### config.mk
export PLATFORM = asap7
export DESIGN_NAME = aes_round_ctrl
export DESIGN_NICKNAME = d
export VERILOG_FILES = /design/src/rtl/aes_const.sv /design/src/rtl/aes_wire.sv /design/src/rtl/aes_add_round_key.sv /design/src/rtl/aes_round_fn.sv /design/src/rtl/aes_round_ctrl.sv
export SDC_FILE = /design/constraint.sdc
export NUM_CORES = 1
export LEC_CHECK = 0
export BUFFER_PORTS_ARGS = -buffer_cell BUFx2_ASAP7_75t_R
export CORE_AREA = 1 1 55.6 55.8
export CORNER = BC
export DETAILED_ROUTE_END_ITERATION = 10
export DIE_AREA = 0 0 56.6 56.8
export GPL_ROUTABILITY_DRIVEN = 0
export GPL_TIMING_DRIVEN = 0
export SYNTH_ARGS = -nofsm -noshare
export SYNTH_HDL_FRONTEND = slang
export SYNTH_SLANG_ARGS = --single-unit
### constraint.sdc
# times in ps, capacitances in fF
create_clock -name clk -period 280 [get_ports clk]
set_clock_uncertainty 15 [all_clocks]
set_input_delay 56 -clock clk [delete_from_list [all_inputs] [get_ports clk]]
set_output_delay 56 -clock clk [all_outputs]
set_load 10 [all_outputs]
### src/rtl/aes_const.sv
// AES geometry constants shared by the cipher datapath and key schedule.
package aes_const;

  localparam int unsigned Nb = 4;
  localparam int unsigned Nr = 10;
  localparam int unsigned Nk = 4;

endpackage

### src/rtl/aes_wire.sv
// Shared AES controller types and the forward S-box.
package aes_wire;

  typedef enum logic [1:0] {
    IDLE = 2'd0,
    RUN  = 2'd1,
    DONE = 2'd2
  } fsm_t;

  // Forward S-box, entry 0 in the most significant byte
  localparam logic [2047:0] SBOX_TBL = {
    128'h637c777bf26b6fc53001672bfed7ab76,
    128'hca82c97dfa5947f0add4a2af9ca472c0,
    128'hb7fd9326363ff7cc34a5e5f171d83115,
    128'h04c723c31896059a071280e2eb27b275,
    128'h09832c1a1b6e5aa0523bd6b329e32f84,
    128'h53d100ed20fcb15b6acbbe394a4c58cf,
    128'hd0efaafb434d338545f9027f503c9fa8,
    128'h51a3408f929d38f5bcb6da2110fff3d2,
    128'hcd0c13ec5f974417c4a77e3d645d1973,
    128'h60814fdc222a908846eeb814de5e0bdb,
    128'he0323a0a4906245cc2d3ac629195e479,
    128'he7c8376d8dd54ea96c56f4ea657aae08,
    128'hba78252e1ca6b4c6e8dd741f4bbd8b8a,
    128'h703eb5664803f60e613557b986c11d9e,
    128'he1f8981169d98e949b1e87e9ce5528df,
    128'h8ca1890dbfe6426841992d0fb054bb16
  };

  function automatic logic [7:0] sbox(input logic [7:0] b);
    return SBOX_TBL[11'(2047 - 8 * int'(b)) -: 8];
  endfunction

endpackage

### src/rtl/aes_add_round_key.sv
// Add-round-key: column j of the state is XORed with round-key word j.
module aes_add_round_key
  import aes_const::*;
(
  input  logic [127:0] st,
  input  logic [31:0]  rk [Nb],
  output logic [127:0] st_out
);

  localparam int unsigned JW = (Nb > 1) ? $clog2(Nb) : 1;

  // Word j covers state bytes 4j..4j+3, row 0 in the top byte
  always_comb begin
    st_out = st;
    for (int j = 0; j < int'(Nb); j++) begin
      st_out[7'(127 - 32 * j) -: 32] = st[7'(127 - 32 * j) -: 32] ^ rk[JW'(j)];
    end
  end

endmodule

### src/rtl/aes_round_fn.sv
// One AES encryption round: SubBytes, ShiftRows, MixColumns (skipped when last), AddRoundKey.
module aes_round_fn
  import aes_const::*;
  import aes_wire::*;
(
  input  logic [127:0] st,
  input  logic [31:0]  rk [Nb],
  input  logic         last,
  output logic [127:0] st_out
);

  logic [7:0]   sb_b [16];
  logic [7:0]   sr_b [16];
  logic [7:0]   mc_b [16];
  logic [127:0] mix_st;

  function automatic logic [7:0] xt(input logic [7:0] a);
    return {a[6:0], 1'b0} ^ (a[7] ? 8'h1b : 8'h00);
  endfunction

  // SubBytes, then ShiftRows: row r of column c comes from column (c+r) mod 4
  always_comb begin
    for (int k = 0; k < 16; k++) begin
      sb_b[4'(k)] = sbox(st[7'(127 - 8 * k) -: 8]);
    end
    for (int c = 0; c < 4; c++) begin
      for (int r = 0; r < 4; r++) begin
        sr_b[4'(4 * c + r)] = sb_b[4'(4 * ((c + r) % 4) + r)];
      end
    end
  end

  // MixColumns on each column; the final round passes ShiftRows output through
  always_comb begin
    for (int c = 0; c < 4; c++) begin
      mc_b[4'(4*c)]   = xt(sr_b[4'(4*c)]) ^ xt(sr_b[4'(4*c+1)]) ^ sr_b[4'(4*c+1)]
                      ^ sr_b[4'(4*c+2)] ^ sr_b[4'(4*c+3)];
      mc_b[4'(4*c+1)] = sr_b[4'(4*c)] ^ xt(sr_b[4'(4*c+1)]) ^ xt(sr_b[4'(4*c+2)])
                      ^ sr_b[4'(4*c+2)] ^ sr_b[4'(4*c+3)];
      mc_b[4'(4*c+2)] = sr_b[4'(4*c)] ^ sr_b[4'(4*c+1)] ^ xt(sr_b[4'(4*c+2)])
                      ^ xt(sr_b[4'(4*c+3)]) ^ sr_b[4'(4*c+3)];
      mc_b[4'(4*c+3)] = xt(sr_b[4'(4*c)]) ^ sr_b[4'(4*c)] ^ sr_b[4'(4*c+1)]
                      ^ sr_b[4'(4*c+2)] ^ xt(sr_b[4'(4*c+3)]);
    end
    mix_st = '0;
    for (int k = 0; k < 16; k++) begin
      mix_st[7'(127 - 8 * k) -: 8] = last ? sr_b[4'(k)] : mc_b[4'(k)];
    end
  end

  aes_add_round_key u_ark (
    .st     (mix_st),
    .rk     (rk),
    .st_out (st_out)
  );

endmodule

### src/rtl/aes_round_ctrl.sv
// Iterative AES encryption controller: one round per clock, valid/ready in and out.
module aes_round_ctrl
  import aes_const::*;
  import aes_wire::*;
#(
  parameter int unsigned Nr = aes_const::Nr
) (
  input  logic          clk,
  input  logic          rst,
  input  logic          kexp_valid,
  input  logic [31:0]   KExp [Nb*(Nr+1)],
  input  logic          in_valid,
  output logic          in_ready,
  input  logic [127:0]  in_data,
  output logic          out_valid,
  input  logic          out_ready,
  output logic [127:0]  out_data,
  output logic [3:0]    round_idx,
  output logic          busy
);

  localparam int unsigned NW = Nb * (Nr + 1);
  localparam int unsigned IW = $clog2(NW);
  localparam int unsigned JW = (Nb > 1) ? $clog2(Nb) : 1;

  fsm_t         fsm_q, fsm_d;
  logic [3:0]   rnd_q, rnd_d;
  logic [127:0] st_q, st_d;
  logic         ov_q, ov_d;

  logic [31:0]  rk0 [Nb];
  logic [31:0]  rkr [Nb];
  logic [127:0] ark0_out;
  logic [127:0] rf_out;
  logic         last;

  assign last      = (rnd_q == 4'(Nr));
  assign in_ready  = (fsm_q == IDLE) && kexp_valid && !rst;
  assign busy      = (fsm_q != IDLE);
  assign out_valid = ov_q;
  assign out_data  = st_q;
  assign round_idx = rnd_q;

  // Round-0 key for the whitening step and the key for the current round
  always_comb begin
    for (int j = 0; j < int'(Nb); j++) begin
      rk0[JW'(j)] = KExp[IW'(j)];
      rkr[JW'(j)] = KExp[IW'(int'(rnd_q) * int'(Nb) + j)];
    end
  end

  aes_add_round_key u_ark0 (
    .st     (in_data),
    .rk     (rk0),
    .st_out (ark0_out)
  );

  aes_round_fn u_round (
    .st     (st_q),
    .rk     (rkr),
    .last   (last),
    .st_out (rf_out)
  );

  // Controller state and datapath registers
  always_ff @(posedge clk or posedge rst) begin
    if (rst) begin
      fsm_q <= IDLE;
      rnd_q <= '0;
      st_q  <= '0;
      ov_q  <= 1'b0;
    end else begin
      fsm_q <= fsm_d;
      rnd_q <= rnd_d;
      st_q  <= st_d;
      ov_q  <= ov_d;
    end
  end

  // Next-state: accept, iterate rounds, hold ciphertext until consumed
  always_comb begin
    fsm_d = fsm_q;
    rnd_d = rnd_q;
    st_d  = st_q;
    ov_d  = ov_q;
    case (fsm_q)
      IDLE: begin
        if (in_valid && in_ready) begin
          st_d  = ark0_out;
          rnd_d = 4'd1;
          fsm_d = RUN;
        end
      end
      RUN: begin
        st_d = rf_out;
        if (last) begin
          fsm_d = DONE;
          ov_d  = 1'b1;
        end else begin
          rnd_d = rnd_q + 4'd1;
        end
      end
      DONE: begin
        if (ov_q && out_ready) begin
          ov_d  = 1'b0;
          rnd_d = '0;
          fsm_d = IDLE;
        end
      end
      default: fsm_d = IDLE;
    endcase
  end

endmodule
==> flow_summary.json, run 1 <==
{
  "status": "finished, final reports clean",
  "drc_errors": 0,
  "htree_levels": 3,
  "cts_root_buf": "BUFx16f",
  "cts_made_buffers": 9,
  "total_leakage_power_nw": 34.33,
  "core_sq_um": 2975,
  "multiInputGateArea_sq_um": 10.50,
  "drv_cap": 0,
  "clk_latency_ps": 42,
  "fin_nets": 2174,
  "seqCellArea_sq_um": 26.91,
  "syn_area_sq_um": 47.25,
  "postLayoutCoreUtil_pct": 2.954,
  "start_kind": "input pin",
  "wirelength_mm": 1.910,
  "rows": 202,
  "tns_ps": 0,
  "fillers": 10020,
  "timing.hold.ws_ps": 7.731,
  "wl_per_cell_um": 1.533,
  "min_period_over_period_pct": 92.48,
  "start_util_pct": 1.589,
  "area_growth_pct": 85.96,
  "ctsLongestPathBuffers": 2,
  "slew-limit-headroom_pct": 42.64,
  "drt_iter0_markers": 72,
  "die_y_um": 56.80,
  "grt_max_degree": 74,
  "final_common_cell": "BUFx2",
  "arrival_ps": 188,
  "ys_seq_area_share_pct": 56.96,
  "tritoncts": "done",
  "vias_per_cell": 3.369,
  "ys_warn_count": 257,
  "r2r_cells": 6,
  "postRouteAntennaNets": 0,
  "die_x_um": 56.60,
  "drive_above_1_share_pct": 43.89,
  "antenna_cells": 0,
  "synth_cell_types": 23,
  "synthTopCellsByArea": "DFFASRHQNx1 57%, AO32x1 17%, BUFx2 12%",
  "final_cell_mix": "242 x BUFx2, 75 x INVx1, 71 x DFFASRHQNx1, 71 x TIEHIx1, 67 x AO32x1",
  "critPathKind": "in2out",
  "maxClockFrequency_mhz": 3862,
  "fin_cells": 1246,
  "rsz0062_at_grt": "false",
  "synth.avg_cell_area_sq_um": 0.1463,
  "drtPass1Iterations": 5,
  "grt_pass1_wl_mm": 2.614,
  "vias": 4198,
  "io_pins": 1676,
  "grt.overflow.total": 0,
  "powerDensity_nw_per_um2": 17850,
  "worst_setup_path_end_kind": "primary output",
  "worstReg2RegEnd": "out_data[125]",
  "grt.total_usage_pct": 0.7207,
  "yosys_most_used_dff": "DFFASRHQNx1",
  "worstHoldPathType": "in2async",
  "post-route-min-period_ps": 258.9,
  "clkSinkCount": 71,
  "hold_viol_final": 0,
  "required_ps": 209,
  "setup_viol_count_final": 0,
  "worstMarginPinSlew_ps": 183.5,
  "synth_top_cell_by_area": "DFFASRHQNx1",
  "r2r_start": "fsm_q[0]",
  "clk_pin_slew_ps": 13,
  "r2r_setup_slack_ps": 61,
  "critPathMaxFanout": 73,
  "netlist_instances": 323,
  "place_inst": 1203,
  "place_hpwl_mm": 1.511,
  "dieArea_sq_um": 3215,
  "port_buffers": 139,
  "synthArstFlopShare_pct": 100.0,
  "peakVddDrop_uv": 5784,
  "grt_pass1_vias": 3966,
  "synth_seq_cells": 71,
  "synth_top_area_share_pct": 56.96,
  "slew_viol_final": 0
}
[where the power goes]
group	internal [mW]	switching [mW]
logic	0.210	0.460
registers	0.318	0.0284
clock network	0.316	0.236
total	0.845	0.724
[through the flow]
step / setup slack (ps) / cell area [sq um] / power [mW]
6_report: 21.06 / 87.87 / 1.569
5_1_grt: 7.384 / 87.87 / 1.626
4_1_cts: 14.23 / 87.87 / 1.587
3_5_place_dp: -28.25 / 80.93 / 1.005
3_3_place_gp: -31.63 / 80.93 / 1.006
2_1_floorplan: 41.10 / 53.07 / 0.8567
[cell usage after synthesis (2+ instances only)]
master and count:
AND2x2 2, AO21x1 4, AO21x2 2, AO32x1 67, BUFx2 79, BUFx6f 5
DFFASRHQNx1 71, INVx1 75, OA211x2 2, OA21x2 2, OR3x1 2
[sequential cells by signal (all words and copies together), names as in the netlist]
register	cells
out_valid	1
out_data	64
fsm_q	2
round_idx	4
[final cells by class]
type	count	share of cell area, %
clock inverters	7	1.908
clock buffers	9	3.285
flip-flops and latches	71	30.63
inverters	76	3.866
tie cells	135	6.720
multi-input cells	90	11.95
repair buffers	167	14.12
plain buffers	83	7.350
well taps	608	20.18
[metal layers]
layer / wire (um) / GRT usage (%) / vias up
M7: 0 / 0 / -
M6: 0 / 0 / 0
M5: 132 / 0.3476 / 0
M4: 283 / 0.6075 / 111
M3: 802 / 1.223 / 395
M2: 692 / 1.418 / 2174
M1: - / - / 1518
[worst max-delay path: stages]
cell and delay [ps]:
BUFx2 15, INVx6 23, AND3x4 39, BUFx12f 14
BUFx12f 19
[how the worst max path moves through the flow]
stage | startpoint | end | slack (ps)
2_1_floorplan | rst | in_ready | 41
3_3_place_gp | rst | in_ready | -32
3_5_place_dp | rst | in_ready | -28
4_1_cts | fsm_q[0] | in_ready | 14
5_1_grt | rst | in_ready | 7
6_report | rst | in_ready | 21
[timing repair]
item / 4_1_cts / 5_1_grt
hold endpoints to repair: 25 / 0
hold buffers: 25 / 0
resized for setup: 8 / 0
setup endpoints to repair: 1 / 0
setup buffers: 3 / 0
[logic make-up (layout without fill, tap and decap cells)]
kind of cell    after synthesis  count (layout)  share of synthesized area (%)
flops                        71              71                          56.96
other cells                   2             135                         0.1851
xor+xnor                      2               2                         0.6788
simple gates                  9               9                          1.975
compound gates               79              79                          19.35
buf+inv                     160             342                          20.86
Power figures use the tool's default switching activity.
==> run 2: changes to the inputs <==
--- a/config.mk
+++ b/config.mk
@@ -5,13 +5,13 @@
 export SDC_FILE = /design/constraint.sdc
 export NUM_CORES = 1
 export LEC_CHECK = 0
+export ABC_AREA = 1
 export BUFFER_PORTS_ARGS = -buffer_cell BUFx2_ASAP7_75t_R
-export CORE_AREA = 1 1 55.6 55.8
+export CORE_AREA = 1 1 55.5 55.7
 export CORNER = BC
 export DETAILED_ROUTE_END_ITERATION = 10
-export DIE_AREA = 0 0 56.6 56.8
+export DIE_AREA = 0 0 56.5 56.7
 export GPL_ROUTABILITY_DRIVEN = 0
-export GPL_TIMING_DRIVEN = 0
 export SYNTH_ARGS = -nofsm -noshare
 export SYNTH_HDL_FRONTEND = slang
 export SYNTH_SLANG_ARGS = --single-unit
==> run 2 against run 1 <==
First-iteration DRC count is 43% lower. Non-clock buffer count decreased by 49. Flip-flop and latch count unchanged. Utilization increased by 0.058 points. Wire length rose by 0.42%. Largest power group unchanged. Sequential power shrank 3%. Area after synthesis up 12%. Largest cell class unchanged. Critical endpoint unchanged. Highest routed layer unchanged. Global-route usage about the same. Worst hold slack improved by 1.6 ps. Die area fell by 0.35%. Register-to-register slack got worse by 7 ps. Sequential share of layout area down 0.53 points.
==> flow_summary.json, run 2 <==
{
  "status": "finished, final reports clean",
  "syn_area_sq_um": 53.14,
  "setup_viol_count_final": 0,
  "grt_pass1_wl_mm": 2.692,
  "postRouteAntennaNets": 0,
  "p_sw_mw": 0.6994,
  "place_inst": 1212,
  "crit_path_end": "in_ready",
  "synth_commonest_cells": "141 x INVx1, 71 x DFFASRHQNx1, 64 x BUFx2, 64 x OAI22x1, 11 x NAND2x1",
  "required_ps": 209,
  "clk_pin_slew_ps": 9,
  "peakVddDrop_uv": 3684,
  "clkPwrFrac_pct": 36.3,
  "port_buffers": 139,
  "fin_nets": 2208,
  "ys_seq_area_share_pct": 50.64,
  "largest_register_ffs": 64,
  "clkSinkCount": 71,
  "rsz0062_at_grt": "false",
  "arrival_ps": 170,
  "synth_seq_cells": 71,
  "drtPass1Iterations": 4,
  "p_int_mw": 0.7842,
  "place_hpwl_mm": 1.560,
  "multiInputGateArea_sq_um": 13.59,
  "worstMarginPinSlew_ps": 157.8,
  "clk_latency_ps": 43,
  "seqCellArea_sq_um": 26.91,
  "timing.hold.ws_ps": 9.368,
  "final_common_cell": "BUFx2",
  "min_from": "in_data[112]",
  "min_period_over_period_pct": 86.01,
  "grt.overflow.total": 0,
  "wirelength_mm": 1.918,
  "total_leakage_power_nw": 31.18,
  "fin_area_sq_um": 89.43,
  "swShare_pct": 47.14,
  "r2r_setup_slack_ps": 54,
  "wl_per_cell_um": 1.498,
  "fillers": 9810,
  "tritoncts": "done",
  "vias": 4231,
  "comb_power_share_pct": 40.9,
  "worst_setup_path_end_kind": "primary output",
  "drive_above_1_share_pct": 33.63,
  "synth_top_cell_by_area": "DFFASRHQNx1",
  "ctsLongestPathBuffers": 2,
  "rows": 202,
  "drv_cap": 0,
  "crit_start": "fsm_q[0]",
  "tns_ps": 0,
  "critPathKind": "reg2out",
  "grt_max_degree": 72,
  "synthTopCellsByArea": "DFFASRHQNx1 51%, OAI22x1 18%, INVx1 12%",
  "core_sq_um": 2969,
  "synth_top_area_share_pct": 50.64,
  "drt_iter0_markers": 41,
  "grt.total_usage_pct": 0.7390,
  "synth.avg_cell_area_sq_um": 0.1335,
  "fin_cells": 1280,
  "synth.most_common_cell": "INVx1",
  "ys_warn_count": 257,
  "dieArea_sq_um": 3204,
  "maxClockFrequency_mhz": 4152,
  "powerDensity_nw_per_um2": 16590,
  "final_cell_mix": "192 x BUFx2, 140 x INVx1, 71 x DFFASRHQNx1, 71 x TIEHIx1",
  "die_x_um": 56.50,
  "cts_root_buf": "BUFx16f",
  "post-route-min-period_ps": 240.8,
  "total_power_mw": 1.484,
  "hold_viol_final": 0,
  "worstHoldPathType": "in2reg",
  "cts_made_buffers": 9,
  "postLayoutCoreUtil_pct": 3.013,
  "critPathMaxFanout": 5,
  "r2r_start": "fsm_q[0]",
  "cts.repair.resized": 0,
  "final_critical_path_setup_slack_ps": 39.18,
  "r2r_cells": 6,
  "die_y_um": 56.70,
  "antenna_cells": 0,
  "drc_errors": 0,
  "area_growth_pct": 68.29,
  "dp_slack_ps": 48.22,
  "htree_levels": 3,
  "grt_pass1_vias": 4330,
  "start_kind": "flip-flop",
  "slew_viol_final": 0,
  "slew-limit-headroom_pct": 50.68,
  "start_util_pct": 1.790,
  "vias_per_cell": 3.305,
  "placed_cell_area_sq_um": 81.76,
  "worstReg2RegEnd": "out_data[64]",
  "seq_power_share_pct": 22.8,
  "io_pins": 1676,
  "yosys_most_used_dff": "DFFASRHQNx1",
  "synthArstFlopShare_pct": 100.0,
  "netlist_instances": 398,
  "synth_cell_types": 21,
  "cts_setup_buffers": 0
}
[run 2: changes by cell type after synthesis, sizes merged, moves of 3 or more]
cell	previous run	this run
INV	76	143
NAND2	1	12
AOI21	0	3
OAI21	0	9
BUF	84	76
AO32	68	0
OAI22	0	64
NOR2	1	9
[run 2: logic make-up after synthesis]
group	synth area share, %
flip-flops	50.64
buffers and inverters	23.62
AND/OR/NAND/NOR	4.225
XOR/XNOR	0.3018
AO/OA/AOI/OAI	21.04
other	0.1646
[run 2: layer usage]
metal	global-route usage, %	vias up	wire length [um]
M7	0	-	0
M6	0	0	0
M5	0.2715	0	92
M4	0.6824	105	299
M3	1.356	367	858
M2	1.353	2232	667
M1	-	1527	-
[run 2: power groups by stage]
stage	logic, mW	clock network [mW]	registers [mW]
global route	0.633	0.569	0.341
floorplan	0.518	0	0.338
CTS	0.613	0.554	0.338
finish	0.606	0.539	0.338
detailed placement	0.597	0	0.342
global placement	0.594	0	0.343
[run 2: worst min-delay path by stage]
stage	cells after the start	end	slack, ps
after CTS	3	out_data[112]	1
after global placement	1	out_data[112]	23
final	3	out_data[112]	9
after global routing	3	out_data[112]	6
after floorplan	1	out_data[100]	22
after detailed placement	1	out_data[108]	23
[run 2: area by class of cell]
cell class,count,area share [%]
multi-input combinational,106,15.19
tie,135,6.603
clock inverter,5,0.7662
tap,608,19.82
inverter,143,7.075
timing repair buffer,201,16.87
clock buffer,11,3.570
sequential,71,30.09
[run 2: timing repair]
action,in CTS,in global routing
endpoints found under the hold margin,52,0
endpoints found under the setup margin,0,0
hold buffers,52,0
[run 2: worst max-delay path: stages (launching register included)]
cell and delay [ps]:
DFFASRHQNx1 59, NAND2x2 24, NOR2x1 13, BUFx2 27
==> run 3: changes to the inputs <==
--- a/config.mk
+++ b/config.mk
@@ -7,10 +7,10 @@
 export LEC_CHECK = 0
 export ABC_AREA = 1
 export BUFFER_PORTS_ARGS = -buffer_cell BUFx2_ASAP7_75t_R
-export CORE_AREA = 1 1 55.5 55.7
+export CORE_AREA = 1 1 55.6 55.8
 export CORNER = BC
 export DETAILED_ROUTE_END_ITERATION = 10
-export DIE_AREA = 0 0 56.5 56.7
+export DIE_AREA = 0 0 56.6 56.8
 export GPL_ROUTABILITY_DRIVEN = 0
 export SYNTH_ARGS = -nofsm -noshare
 export SYNTH_HDL_FRONTEND = slang
==> constraint.sdc (replaced) <==
# times in ps, capacitances in fF
create_clock -name clk -period 220 [get_ports clk]
set_clock_uncertainty 15 [all_clocks]
set_input_delay 44 -clock clk [delete_from_list [all_inputs] [get_ports clk]]
set_output_delay 44 -clock clk [all_outputs]
set_load 10 [all_outputs]
==> run 3 against run 2 <==
Combinational power grew 36%. Largest power group unchanged. Highest routed layer unchanged. Critical path type unchanged. Sequential power grew 26%. Total power grew 31%.
==> flow_summary.json, run 3 (synthesis gave the netlist of run 2 again) <==
{
  "cts_root_buf": "BUFx16f",
  "critPathKind": "reg2out",
  "arrival_ps": 154,
  "tns_ps": 0,
  "slew_viol_final": 0,
  "grt.overflow.total": 0,
  "grt_pass1_wl_mm": 2.625,
  "slew-limit-headroom_pct": 46.37,
  "drc_errors": 0,
  "worstHoldPathType": "in2reg",
  "worst_setup_path_end_kind": "primary output",
  "peakVddDrop_uv": 4479,
  "clkSinkCount": 71,
  "status": "finished, final reports clean",
  "place_hpwl_mm": 1.400,
  "hold_viol_final": 0,
  "min_period_over_period_pct": 96.67,
  "m2_length_um": 629,
  "rsz0062_at_grt": "false",
  "die_y_um": 56.80,
  "largest_register_ffs": 64,
  "vias": 4494,
  "ctsLongestPathBuffers": 2,
  "grt.total_usage_pct": 0.6949,
  "critPathMaxFanout": 4,
  "start_util_pct": 1.787,
  "grt_pass1_vias": 4595,
  "fin_nets": 2266,
  "port_buffers": 139,
  "maxClockFrequency_mhz": 4702,
  "total_leakage_power_nw": 34.24,
  "final_cell_mix": "240 x BUFx2, 140 x INVx1, 71 x DFFASRHQNx1, 71 x TIEHIx1",
  "final_common_cell": "BUFx2",
  "r2r_setup_slack_ps": 10,
  "placed_cell_area_sq_um": 81.95,
  "drive_above_1_share_pct": 38.90,
  "start_kind": "flip-flop",
  "clk_pin_slew_ps": 10,
  "io_pins": 1676,
  "required_ps": 161,
  "m3_length_um": 821,
  "clk_latency_ps": 50,
  "fillers": 9981,
  "powerDensity_nw_per_um2": 20570,
  "wl_per_cell_um": 1.351,
  "worstMarginPinSlew_ps": 171.6,
  "postRouteAntennaNets": 0,
  "wirelength_mm": 1.808,
  "post-route-min-period_ps": 212.7,
  "seqCellArea_sq_um": 26.91,
  "multiInputGateArea_sq_um": 13.59,
  "total_power_mw": 1.940,
  "tritoncts": "done",
  "area_growth_pct": 77.39,
  "drtPass1Iterations": 4,
  "cts_made_buffers": 9,
  "rows": 202,
  "die_x_um": 56.60,
  "vias_per_cell": 3.359,
  "whs_path_depth": 3,
  "core_sq_um": 2975,
  "htree_levels": 3,
  "drt_iter0_markers": 73,
  "antenna_cells": 0,
  "setup_viol_count_final": 0,
  "fin_area_sq_um": 94.27,
  "top_layer": "M5",
  "m4_length_um": 261,
  "grt_max_degree": 72,
  "dieArea_sq_um": 3215,
  "r2r_cells": 6,
  "drv_cap": 0
}
[run 3: cell types whose count changed in the layout (fill, tap and decap cells not counted)]
cell	previous run	this run
BUFx3	5	13
BUFx12	1	0
INVx4	1	2
BUFx6f	5	6
CKINVDCx6p67	0	2
INVx2	1	0
BUFx2	192	240
[run 3: area by class of cell]
type / instances / area share (%)
multi-input cells: 106 / 14.41
inverters: 143 / 6.727
repair buffers: 259 / 20.69
clock buffers: 9 / 3.062
well taps: 608 / 18.81
clock inverters: 7 / 1.485
tie cells: 135 / 6.264
flip-flops and latches: 71 / 28.55
[run 3: worst max-delay path, stage by stage (launching register included)]
cell         delay [ps]
DFFASRHQNx1          50
NAND2x2              19
NOR2x1               14
BUFx6f               18
[run 3: layer usage]
metal | up-vias | global-route usage [%]
M1 | 1643 | -
M6 | 0 | 0
M4 | 99 | 0.5746
M2 | 2391 | 1.304
M3 | 361 | 1.279
M7 | - | 0
M5 | 0 | 0.2837
[run 3: final timing paths]
path	from	to
worst max-delay path	fsm_q[1]	in_ready
worst min-delay path	in_data[82]	out_data[82]
worst max register to register	fsm_q[1]	out_data[125]
worst min register to register	out_data[85]	out_data[85]
max in group asynchronous	rst	out_data[106]
min in group asynchronous	rst	out_data[86]
[run 3: where the power goes]
part / switching, mW / internal [mW]
clock: 0.291 / 0.401
combinational: 0.588 / 0.235
sequential: 0.0478 / 0.377
total: 0.927 / 1.01
[run 3: timing repair]
item / in CTS / in global routing
setup buffers: 1 / 4
setup endpoints to repair: 2 / 19
hold buffers: 103 / 0
pin swaps: 0 / 2
endpoints found under the hold margin: 63 / 0
cloned: 0 / 0
resized for setup: 1 / 3
[run 3: stage by stage]
| stage | util, % | hold slack, ps | setup WS [ps] | instances |
|---|---|---|---|---|
| 6_report | 3.169 | 1.421 | 7.330 | 1338 |
| 5_1_grt | 3.169 | 2.783 | 1.065 | 1338 |
| 4_1_cts | 3.155 | 0.1382 | 0.02583 | 1334 |
| 3_5_place_dp | 2.755 | 23.27 | 10.12 | 1214 |
| 3_3_place_gp | 2.755 | 23.45 | 12.40 | 1214 |
| 2_1_floorplan | - | 22.30 | 4.670 | 531 |
